### src/rtl/fifo_write_status_if.sv
// Producer / memory-write / read-controller signal bundle for fifo_write_status.
// i_* are driven into the write-status block, o_* are produced by it.
interface fifo_write_status_if #(
    parameter int WORD_SIZE = 10,
    parameter int PTR       = 3
);
    logic                 i_fifo_wr;
    logic [WORD_SIZE-1:0] i_data_in;
    logic                 i_pop;
    logic                 i_peak_clr;

    logic                 o_push;
    logic [PTR-1:0]       o_wr_ptr;
    logic [WORD_SIZE-1:0] o_wr_data;
    logic [PTR:0]         o_occupancy;
    logic                 o_fifo_empty;
    logic                 o_fifo_full;
    logic                 o_almost_full;
    logic                 o_almost_empty;
    logic                 o_overflow_err;
    logic                 o_underflow_err;
    logic [PTR:0]         o_peak_occ;

    modport master (
        output i_fifo_wr, i_data_in, i_pop, i_peak_clr,
        input  o_push, o_wr_ptr, o_wr_data, o_occupancy, o_fifo_empty, o_fifo_full,
               o_almost_full, o_almost_empty, o_overflow_err, o_underflow_err, o_peak_occ
    );

    modport slave (
        input  i_fifo_wr, i_data_in, i_pop, i_peak_clr,
        output o_push, o_wr_ptr, o_wr_data, o_occupancy, o_fifo_empty, o_fifo_full,
               o_almost_full, o_almost_empty, o_overflow_err, o_underflow_err, o_peak_occ
    );
endinterface

### src/rtl/fifo_write_status.sv
// FIFO write-side controller: push strobe, write pointer, occupancy and status/error flags.
// Optional peak-occupancy tracker enabled by defining FIFO_PEAK_EN.
module fifo_write_status #(
    parameter int MEM_SIZE        = 8,
    parameter int WORD_SIZE       = 10,
    parameter int PTR             = 3,
    parameter int ALMOST_FULL_TH  = 6,
    parameter int ALMOST_EMPTY_TH = 2
) (
    input  logic                clk,
    input  logic                reset,
    fifo_write_status_if.slave  bus
);
    localparam int OW = PTR + 1;
    localparam logic [PTR:0]   OCC_MAX  = OW'(MEM_SIZE);
    localparam logic [PTR:0]   AF_TH    = OW'(ALMOST_FULL_TH);
    localparam logic [PTR:0]   AE_TH    = OW'(ALMOST_EMPTY_TH);
    localparam logic [PTR-1:0] PTR_LAST = PTR'(MEM_SIZE - 1);

    logic [PTR-1:0] r_wr_ptr;
    logic [PTR:0]   r_occ;
    logic           r_empty;
    logic           r_full;
    logic           r_almost_full;
    logic           r_almost_empty;
    logic           r_overflow_err;
    logic           r_underflow_err;

    logic           w_push;
    logic [PTR-1:0] w_wr_ptr_next;
    logic [PTR:0]   w_occ_next;
    logic           w_empty_next;
    logic           w_full_next;
    logic           w_almost_full_next;
    logic           w_almost_empty_next;
    logic           w_overflow_set;
    logic           w_underflow_set;

    // A write while full is only accepted when a pop frees a slot in the same cycle.
    assign w_push = !reset && bus.i_fifo_wr && (!r_full || bus.i_pop);

    // State register: occupancy encodes EMPTY (0) / ACTIVE / FULL (MEM_SIZE).
    always_ff @(posedge clk or posedge reset) begin
        if (reset) begin
            r_wr_ptr        <= '0;
            r_occ           <= '0;
            r_empty         <= 1'b1;
            r_full          <= 1'b0;
            r_almost_full   <= 1'b0;
            r_almost_empty  <= 1'b1;
            r_overflow_err  <= 1'b0;
            r_underflow_err <= 1'b0;
        end else begin
            r_wr_ptr        <= w_wr_ptr_next;
            r_occ           <= w_occ_next;
            r_empty         <= w_empty_next;
            r_full          <= w_full_next;
            r_almost_full   <= w_almost_full_next;
            r_almost_empty  <= w_almost_empty_next;
            r_overflow_err  <= r_overflow_err  || w_overflow_set;
            r_underflow_err <= r_underflow_err || w_underflow_set;
        end
    end

    // Next-state: occupancy saturates at 0; push+pop at empty is a read-side bypass.
    always_comb begin
        w_occ_next    = r_occ;
        w_wr_ptr_next = r_wr_ptr;
        unique case ({w_push, bus.i_pop})
            2'b10:   w_occ_next = r_occ + 1'b1;
            2'b01:   w_occ_next = (r_occ == '0) ? r_occ : r_occ - 1'b1;
            default: w_occ_next = r_occ;
        endcase
        if (w_push) begin
            w_wr_ptr_next = (r_wr_ptr == PTR_LAST) ? '0 : r_wr_ptr + 1'b1;
        end
    end

    // Status decode from next occupancy so flags line up with the registered count.
    always_comb begin
        w_empty_next        = (w_occ_next == '0);
        w_full_next         = (w_occ_next == OCC_MAX);
        w_almost_full_next  = (w_occ_next >= AF_TH);
        w_almost_empty_next = (w_occ_next <= AE_TH);
        w_overflow_set      = bus.i_fifo_wr && r_full && !bus.i_pop;
        w_underflow_set     = bus.i_pop && !w_push && (r_occ == '0);
    end

`ifdef FIFO_PEAK_EN
    logic [PTR:0] r_peak_occ;

    always_ff @(posedge clk or posedge reset) begin
        if (reset) begin
            r_peak_occ <= '0;
        end else if (bus.i_peak_clr) begin
            r_peak_occ <= w_occ_next;
        end else if (w_occ_next > r_peak_occ) begin
            r_peak_occ <= w_occ_next;
        end
    end

    assign bus.o_peak_occ = r_peak_occ;
`else
    logic w_unused_peak_clr;
    assign w_unused_peak_clr = bus.i_peak_clr;
    assign bus.o_peak_occ    = '0;
`endif

    assign bus.o_push          = w_push;
    assign bus.o_wr_ptr        = r_wr_ptr;
    assign bus.o_wr_data       = bus.i_data_in;
    assign bus.o_occupancy     = r_occ;
    assign bus.o_fifo_empty    = r_empty;
    assign bus.o_fifo_full     = r_full;
    assign bus.o_almost_full   = r_almost_full;
    assign bus.o_almost_empty  = r_almost_empty;
    assign bus.o_overflow_err  = r_overflow_err;
    assign bus.o_underflow_err = r_underflow_err;
endmodule

### src/flat_wrapper.sv
// flat-port wrapper written by rule: the top's interface ports become plain ports
module fifo_write_status_flat 
#(
    parameter int MEM_SIZE        = 8,
    parameter int WORD_SIZE       = 10,
    parameter int PTR             = 3,
    parameter int ALMOST_FULL_TH  = 6,
    parameter int ALMOST_EMPTY_TH = 2
)
  (clk, reset, bus_i_fifo_wr, bus_i_data_in, bus_i_pop, bus_i_peak_clr, bus_o_push, bus_o_wr_ptr, bus_o_wr_data, bus_o_occupancy, bus_o_fifo_empty, bus_o_fifo_full, bus_o_almost_full, bus_o_almost_empty, bus_o_overflow_err, bus_o_underflow_err, bus_o_peak_occ);
  fifo_write_status_if #(.WORD_SIZE(WORD_SIZE), .PTR(PTR)) bus_i ();
  input  logic clk;
  input  logic reset;
  input wire logic [$bits(bus_i.i_fifo_wr)-1:0] bus_i_fifo_wr;
  input wire logic [$bits(bus_i.i_data_in)-1:0] bus_i_data_in;
  input wire logic [$bits(bus_i.i_pop)-1:0] bus_i_pop;
  input wire logic [$bits(bus_i.i_peak_clr)-1:0] bus_i_peak_clr;
  output wire logic [$bits(bus_i.o_push)-1:0] bus_o_push;
  output wire logic [$bits(bus_i.o_wr_ptr)-1:0] bus_o_wr_ptr;
  output wire logic [$bits(bus_i.o_wr_data)-1:0] bus_o_wr_data;
  output wire logic [$bits(bus_i.o_occupancy)-1:0] bus_o_occupancy;
  output wire logic [$bits(bus_i.o_fifo_empty)-1:0] bus_o_fifo_empty;
  output wire logic [$bits(bus_i.o_fifo_full)-1:0] bus_o_fifo_full;
  output wire logic [$bits(bus_i.o_almost_full)-1:0] bus_o_almost_full;
  output wire logic [$bits(bus_i.o_almost_empty)-1:0] bus_o_almost_empty;
  output wire logic [$bits(bus_i.o_overflow_err)-1:0] bus_o_overflow_err;
  output wire logic [$bits(bus_i.o_underflow_err)-1:0] bus_o_underflow_err;
  output wire logic [$bits(bus_i.o_peak_occ)-1:0] bus_o_peak_occ;
  assign bus_i.i_fifo_wr = bus_i_fifo_wr;
  assign bus_i.i_data_in = bus_i_data_in;
  assign bus_i.i_pop = bus_i_pop;
  assign bus_i.i_peak_clr = bus_i_peak_clr;
  assign bus_o_push = bus_i.o_push;
  assign bus_o_wr_ptr = bus_i.o_wr_ptr;
  assign bus_o_wr_data = bus_i.o_wr_data;
  assign bus_o_occupancy = bus_i.o_occupancy;
  assign bus_o_fifo_empty = bus_i.o_fifo_empty;
  assign bus_o_fifo_full = bus_i.o_fifo_full;
  assign bus_o_almost_full = bus_i.o_almost_full;
  assign bus_o_almost_empty = bus_i.o_almost_empty;
  assign bus_o_overflow_err = bus_i.o_overflow_err;
  assign bus_o_underflow_err = bus_i.o_underflow_err;
  assign bus_o_peak_occ = bus_i.o_peak_occ;
  fifo_write_status #(.MEM_SIZE(MEM_SIZE), .WORD_SIZE(WORD_SIZE), .PTR(PTR), .ALMOST_FULL_TH(ALMOST_FULL_TH), .ALMOST_EMPTY_TH(ALMOST_EMPTY_TH)) u_core (.clk(clk), .reset(reset), .bus(bus_i));
endmodule
### config.mk
export PLATFORM = asap7
export DESIGN_NAME = fifo_write_status_flat
export DESIGN_NICKNAME = d
export VERILOG_FILES = /design/src/rtl/fifo_write_status_if.sv /design/src/rtl/fifo_write_status.sv /design/src/flat_wrapper.sv
export SDC_FILE = /design/constraint.sdc
export NUM_CORES = 1
export LEC_CHECK = 0
export BUFFER_PORTS_ARGS = -buffer_cell BUFx4_ASAP7_75t_R
export CAP_MARGIN = 25
export CORE_ASPECT_RATIO = 1.1
export CORE_MARGIN = 2.5
export CORE_UTILIZATION = 54
export CORNER = TC
export CTS_BUF_LIST = BUFx8_ASAP7_75t_R
export CTS_CLUSTER_DIAMETER = 15
export DETAILED_ROUTE_END_ITERATION = 8
export PLACE_DENSITY = 0.95
export SLEW_MARGIN = 20
export SYNTH_ARGS = -nofsm -noshare
export SYNTH_HDL_FRONTEND = slang
export SYNTH_SLANG_ARGS = --single-unit
### constraint.sdc
# times in ps, capacitances in fF
create_clock -name clk -period 460 [get_ports clk]
set_input_delay 46 -clock clk [delete_from_list [all_inputs] [get_ports clk]]
set_output_delay 46 -clock clk [all_outputs]
set_load 2 [all_outputs]
==> results of run 1 <==
## registers in the layout, indices dropped and copies added (netlist names)
register / flops
u_core.bus.o_fifo_empty: 1
u_core.bus.o_underflow_err: 1
u_core.bus.o_almost_full: 1
u_core.bus.o_overflow_err: 1
u_core.bus.o_fifo_full: 1
u_core.bus.o_almost_empty: 1
u_core.bus.o_wr_ptr: 3
u_core.bus.o_occupancy: 4
## cell type report
cell class              count  area [µm²]
clock buffers               3       0.525
repair buffers             17        1.74
fillers                   103        7.16
inverters                  15       0.685
multi-input cells          49        5.70
clock inverters             1      0.0437
tie cells                  17       0.744
flip-flops and latches     13        4.93
well taps                  36        1.05
## worst register-to-register path, stage delays in order (launching register included)
cell and delay [ps]:
DFFASRHQNx1 95, OR2x2 37, OR5x2 68, OAI22x1 18
AO32x2 33
## per-layer routing
layer / global-route usage [%] / up-vias / share of wire [%]
M1: - / 328 / -
M2: 4.93 / 458 / 28
M3: 6.62 / 66 / 49
M4: 2.23 / 36 / 14
M5: 1.77 / 0 / 8.6
M6: 0 / 0 / 0
M7: 0 / - / 0
## worst paths after layout
kind,end,slack (ps),depth (start not counted),startpoint
max in group asynchronous,u_core.bus.o_almost_empty$_DFF_PP1_,353,2,reset
worst max register to register,u_core.bus.o_fifo_full$_DFF_PP0_,192,4,u_core.bus.o_occupancy[1]$_DFF_PP0_
worst max-delay path,bus_o_occupancy[0],185,2,u_core.bus.o_occupancy[0]$_DFF_PP0_
worst min-delay path,u_core.bus.o_overflow_err$_DFF_PP0_,37,2,bus_i_fifo_wr
worst min register to register,u_core.bus.o_wr_ptr[1]$_DFFE_PP0P_,64,1,u_core.bus.o_wr_ptr[1]$_DFFE_PP0P_
min in group asynchronous,u_core.bus.o_occupancy[1]$_DFF_PP0_,46,2,reset
## metrics by stage
step / hold WS (ps) / worst slack, ps / instances
after global placement: 62.1 / 192 / 147
after global routing: 36.5 / 178 / 151
after floorplan: 53.9 / 224 / 115
after CTS: 36.2 / 185 / 151
final: 36.7 / 185 / 151
after detailed placement: 62.9 / 190 / 147
## power by group
group	total, mW	switching [mW]	leakage (nW)	internal [mW]
Sequential	0.0690	0.0193	2.21	0.0497
Combinational	0.0893	0.0377	7.79	0.0516
Clock	0.0341	0.0117	0.742	0.0225
## cells by family after synthesis
| family | count (synthesis) |
|---|---|
| other | 2 |
| AOI/OAI and AO/OA | 24 |
| buffers and inverters | 36 |
| DFF | 13 |
| and+or+nand+nor | 21 |
| xor gates and xnor gates | 4 |
## synth_stat cells (2+ instances only)
| master | count |
|---|---|
| NAND2x1 | 2 |
| AND3x1 | 4 |
| OR3x1 | 3 |
| AO221x1 | 2 |
| XNOR2x2 | 3 |
| AOI211x1 | 2 |
| INVx1 | 13 |
| OR2x2 | 2 |
| INVx2 | 2 |
| OAI22x1 | 2 |
| DFFASRHQNx1 | 13 |
| BUFx6f | 2 |
| AO21x1 | 6 |
| NOR2x1 | 2 |
| BUFx2 | 18 |
| AND2x2 | 3 |
| OAI21x1 | 2 |
| OA211x2 | 7 |
==> impl_metrics.json, run 1 <==
{
  "status": "completed",
  "ios": 43,
  "overflow": 0,
  "cts_root_buf": "BUFx8",
  "htree_levels": 1,
  "vias": 888,
  "maxSlewHeadroom_pct": 60.3,
  "timing.final.crit_share_pct": 59.7,
  "synth_comb_area_leader": "compound AO/OA/AOI/OAI gates",
  "rows": 18,
  "die_w_um": 9.70,
  "cp.required_ps": 414,
  "setup_viol": 0,
  "final_cell_mix": "17 x BUFx4, 14 x INVx1, 13 x DFFASRHQNx1, 13 x TIEHIx1, 7 x OA211x2",
  "finish.utilization_pct": 68.3,
  "synth_xor_area_share_pct": 5.00,
  "synth_area_um2": 13.1,
  "period_needed_ps": 275,
  "yosys.area_share.simple_pct": 16.7,
  "dpl_cell_area_um2": 14.8,
  "final_common_cell": "BUFx4",
  "drv_slew": 0,
  "die_y_um": 10.2,
  "clk_path_buf_depth": 2,
  "yosys.area.top_type": "DFFASRHQNx1",
  "cts_setup_buffers": 0,
  "synth-seq-cells": 13,
  "synthArstFlopShare_pct": 100,
  "stdcell_area_um2": 15.4,
  "finalSetupTns_ps": 0,
  "yosys_warnings": 1,
  "cts_tree": "built",
  "wire_per_inst_um": 1.70,
  "grt_pass1_wl_um": 400,
  "grtUsageTotal_pct": 3.16,
  "maxCapViolations": 0,
  "crit_family": "flip-flops",
  "dieArea_um2": 98.6,
  "ir_worst_vdd_v": 0.00398,
  "wl_m4_um": 35,
  "wl_um": 256,
  "drtAntennaViolNets": 0,
  "power_density_mw_per_mm2": 12500,
  "grt_max_degree": 16,
  "cts_buffers": 3,
  "synthTopCellsByArea": "DFFASRHQNx1 38%, BUFx2 10%, OA211x2 6.2%",
  "skew_ps": 1.24,
  "startpoint_type": "register",
  "drc": 0,
  "synth_top_area_share_pct": 37.6,
  "grt_pass1_vias": 798,
  "area_growth_syn_to_layout_pct": 17.4,
  "synth_compound_area_share_pct": 21.8,
  "fmax_mhz": 3640,
  "synth_ff_type": "DFFASRHQNx1",
  "antennaDiodeCount": 0,
  "cts_resized": 0,
  "worstPathMaxFanout": 13,
  "clock-sinks": 13,
  "worstHoldPathType": "input pin to register",
  "wl_m3_um": 125,
  "fin_total_pwr_mw": 0.192,
  "cp-end-kind": "primary output",
  "arrival_ps": 229,
  "cts.clk_slew.worst_paths_ps": 12,
  "rsz0062_at_grt": "false",
  "place.gp.congestion": 0.502,
  "drt_iter0_drc": 53,
  "slowest_stage": "DFFASRHQNx1",
  "hold_violations": 0,
  "dr.pass1.iters": 3,
  "synthAdderAreaFrac_pct": 0,
  "core-area_um2": 22.6,
  "synth_area_per_cell_um2": 0.131,
  "initial_core_util_pct": 58.1,
  "viasPerCell": 5.88,
  "tightest_slew_ps": 127,
  "cp_num_buf_inv": 2,
  "clk_latency_ps": 43,
  "io_buffer_count": 17,
  "slowest_delay_ps": 106,
  "dpl.hpwl_um": 210,
  "drt-m2-wl_um": 72,
  "crit_type": "register to primary output",
  "p_leak_nw": 10.7,
  "syn-instance-count": 100,
  "layout-drive-gt1-share_pct": 36.5,
  "worstPathCellList": "INVx1, BUFx4",
  "cts_hold_buf": 0,
  "yosysUniqueCellTypes": 30,
  "ys_seq_area_share_pct": 37.6,
  "finalNetCount": 131
}
Note: power is estimated with default switching activity, not from simulation.
==> run 2: changes to the inputs <==
CORE_UTILIZATION = 45   (was 54)
PLACE_DENSITY = 0.85   (was 0.95)
clock period = 241 ps   (was 460 ps; I/O delays follow)
==> run 2 against run 1 <==
Effect of this change:
- clock-buffer cell count stayed put
- clock skew is 0.22 ps lower
- first-iteration DRC count is 53% lower
- critical path depth stayed put
- via count is 3.7% higher
- register-to-register slack worse by 180 ps
- final cell count is 7.3% higher
- largest cell class unchanged
- critical endpoint unchanged
- clock power is 90% higher
==> impl_metrics.json, run 2 (synthesis results as in run 1) <==
{
  "drtAntennaViolNets": 0,
  "dieArea_um2": 108,
  "rows": 20,
  "initial_core_util_pct": 47.9,
  "hold_violations": 0,
  "layout-drive-gt1-share_pct": 40.2,
  "cts_setup_buffers": 0,
  "period_needed_ps": 235,
  "clock-sinks": 13,
  "viasPerCell": 5.69,
  "clk_path_buf_depth": 2,
  "worstHoldPathType": "input pin to asynchronous set/reset pin",
  "wire_per_inst_um": 1.72,
  "final_cells": 162,
  "antennaDiodeCount": 0,
  "fmax_mhz": 4260,
  "crit_start": "u_core.bus.o_occupancy[0]$_DFF_PP0_",
  "dpl.hpwl_um": 232,
  "maxCapViolations": 0,
  "tightest_slew_ps": 86.5,
  "cts_hold_buf": 0,
  "die_w_um": 10.1,
  "cp.required_ps": 217,
  "ios": 43,
  "drt-m2-wl_um": 82,
  "vias": 921,
  "grt_max_degree": 13,
  "crit_type": "register to primary output",
  "rrSetupSlack_ps": 13,
  "startpoint_type": "register",
  "r2r_end": "u_core.bus.o_fifo_full$_DFF_PP0_",
  "largest_reg_flops": 4,
  "dp_slack_ps": 13.8,
  "skew_ps": 1.02,
  "worstPathMaxFanout": 11,
  "stdcell_area_um2": 16.1,
  "power_density_mw_per_mm2": 23500,
  "cp-end-kind": "primary output",
  "wl_m4_um": 44,
  "dr.max_layer_used": "M5",
  "core-area_um2": 27.4,
  "dpl_cell_area_um2": 15.6,
  "wl_um": 278,
  "final_cell_mix": "17 x BUFx4, 14 x INVx1, 13 x DFFASRHQNx1, 13 x TIEHIx1",
  "overflow": 0,
  "grt_pass1_wl_um": 437,
  "timing.final.crit_share_pct": 97.4,
  "area_growth_syn_to_layout_pct": 23.0,
  "cts_resized": 0,
  "holdWs_ps": 4.48,
  "worstRegToRegCells": 4,
  "place.gp.congestion": 0.469,
  "status": "completed",
  "die_y_um": 10.7,
  "cts_buffers": 3,
  "drc": 0,
  "rsz0062_at_grt": "false",
  "setup_viol": 0,
  "dr.pass1.iters": 2,
  "r2r-start": "u_core.bus.o_occupancy[2]$_DFF_PP0_",
  "final_common_cell": "BUFx4",
  "htree_levels": 1,
  "fin_total_pwr_mw": 0.379,
  "setup_ws_ps": 6.33,
  "grtUsageTotal_pct": 3.22,
  "cts_root_buf": "BUFx8",
  "io_buffer_count": 17,
  "p_leak_nw": 11.7,
  "finalSetupTns_ps": 0,
  "drt_iter0_drc": 25,
  "wl_m3_um": 127,
  "cts_tree": "built",
  "placed_cells": 158,
  "maxSlewHeadroom_pct": 73.0,
  "ir_worst_vdd_v": 0.00958,
  "finish.utilization_pct": 58.9,
  "arrival_ps": 211,
  "n_fill_cell": 157,
  "drv_slew": 0,
  "clk_latency_ps": 43,
  "grt_pass1_vias": 873,
  "finalNetCount": 138,
  "cts.clk_slew.worst_paths_ps": 12
}
==> run 2: cell type report <==
class                           instances  area (µm²)  share of cell area [%]
Multi-Input combinational cell         49        5.70                    35.3
Sequential cell                        13        4.93                    30.5
Timing Repair Buffer                   24        2.35                    14.5
Tap cell                               40        1.17                    7.23
Tie cell                               17       0.744                    4.61
Inverter                               15       0.685                    4.25
Clock buffer                            3       0.525                    3.25
Clock inverter                          1      0.0437                   0.271
==> run 2: worst max-delay path, cell delays in order, from the launching register on <==
cell and delay (ps):
DFFASRHQNx1 92, INVx1 39, BUFx4 36
==> run 2: layer usage <==
layer,global-route usage [%],vias to the layer above
M5,2.10,0
M3,5.80,64
M1,-,344
M7,0,-
M2,5.50,481
M6,0,0
M4,2.66,32
==> run 2: power by group <==
group,switching (mW),leakage (nW),internal [mW]
combinational,0.0907,8.70,0.108
sequential,0.0210,2.21,0.0947
clock,0.0218,0.742,0.0429
==> run 2: worst max path at each step <==
stage,to,depth (start not counted)
6_report,bus_o_occupancy[0],2
5_1_grt,bus_o_occupancy[0],2
4_1_cts,bus_o_occupancy[0],2
3_5_place_dp,u_core.bus.o_fifo_full$_DFF_PP0_,4
3_3_place_gp,u_core.bus.o_fifo_full$_DFF_PP0_,4
2_1_floorplan,u_core.bus.o_fifo_full$_DFF_PP0_,5
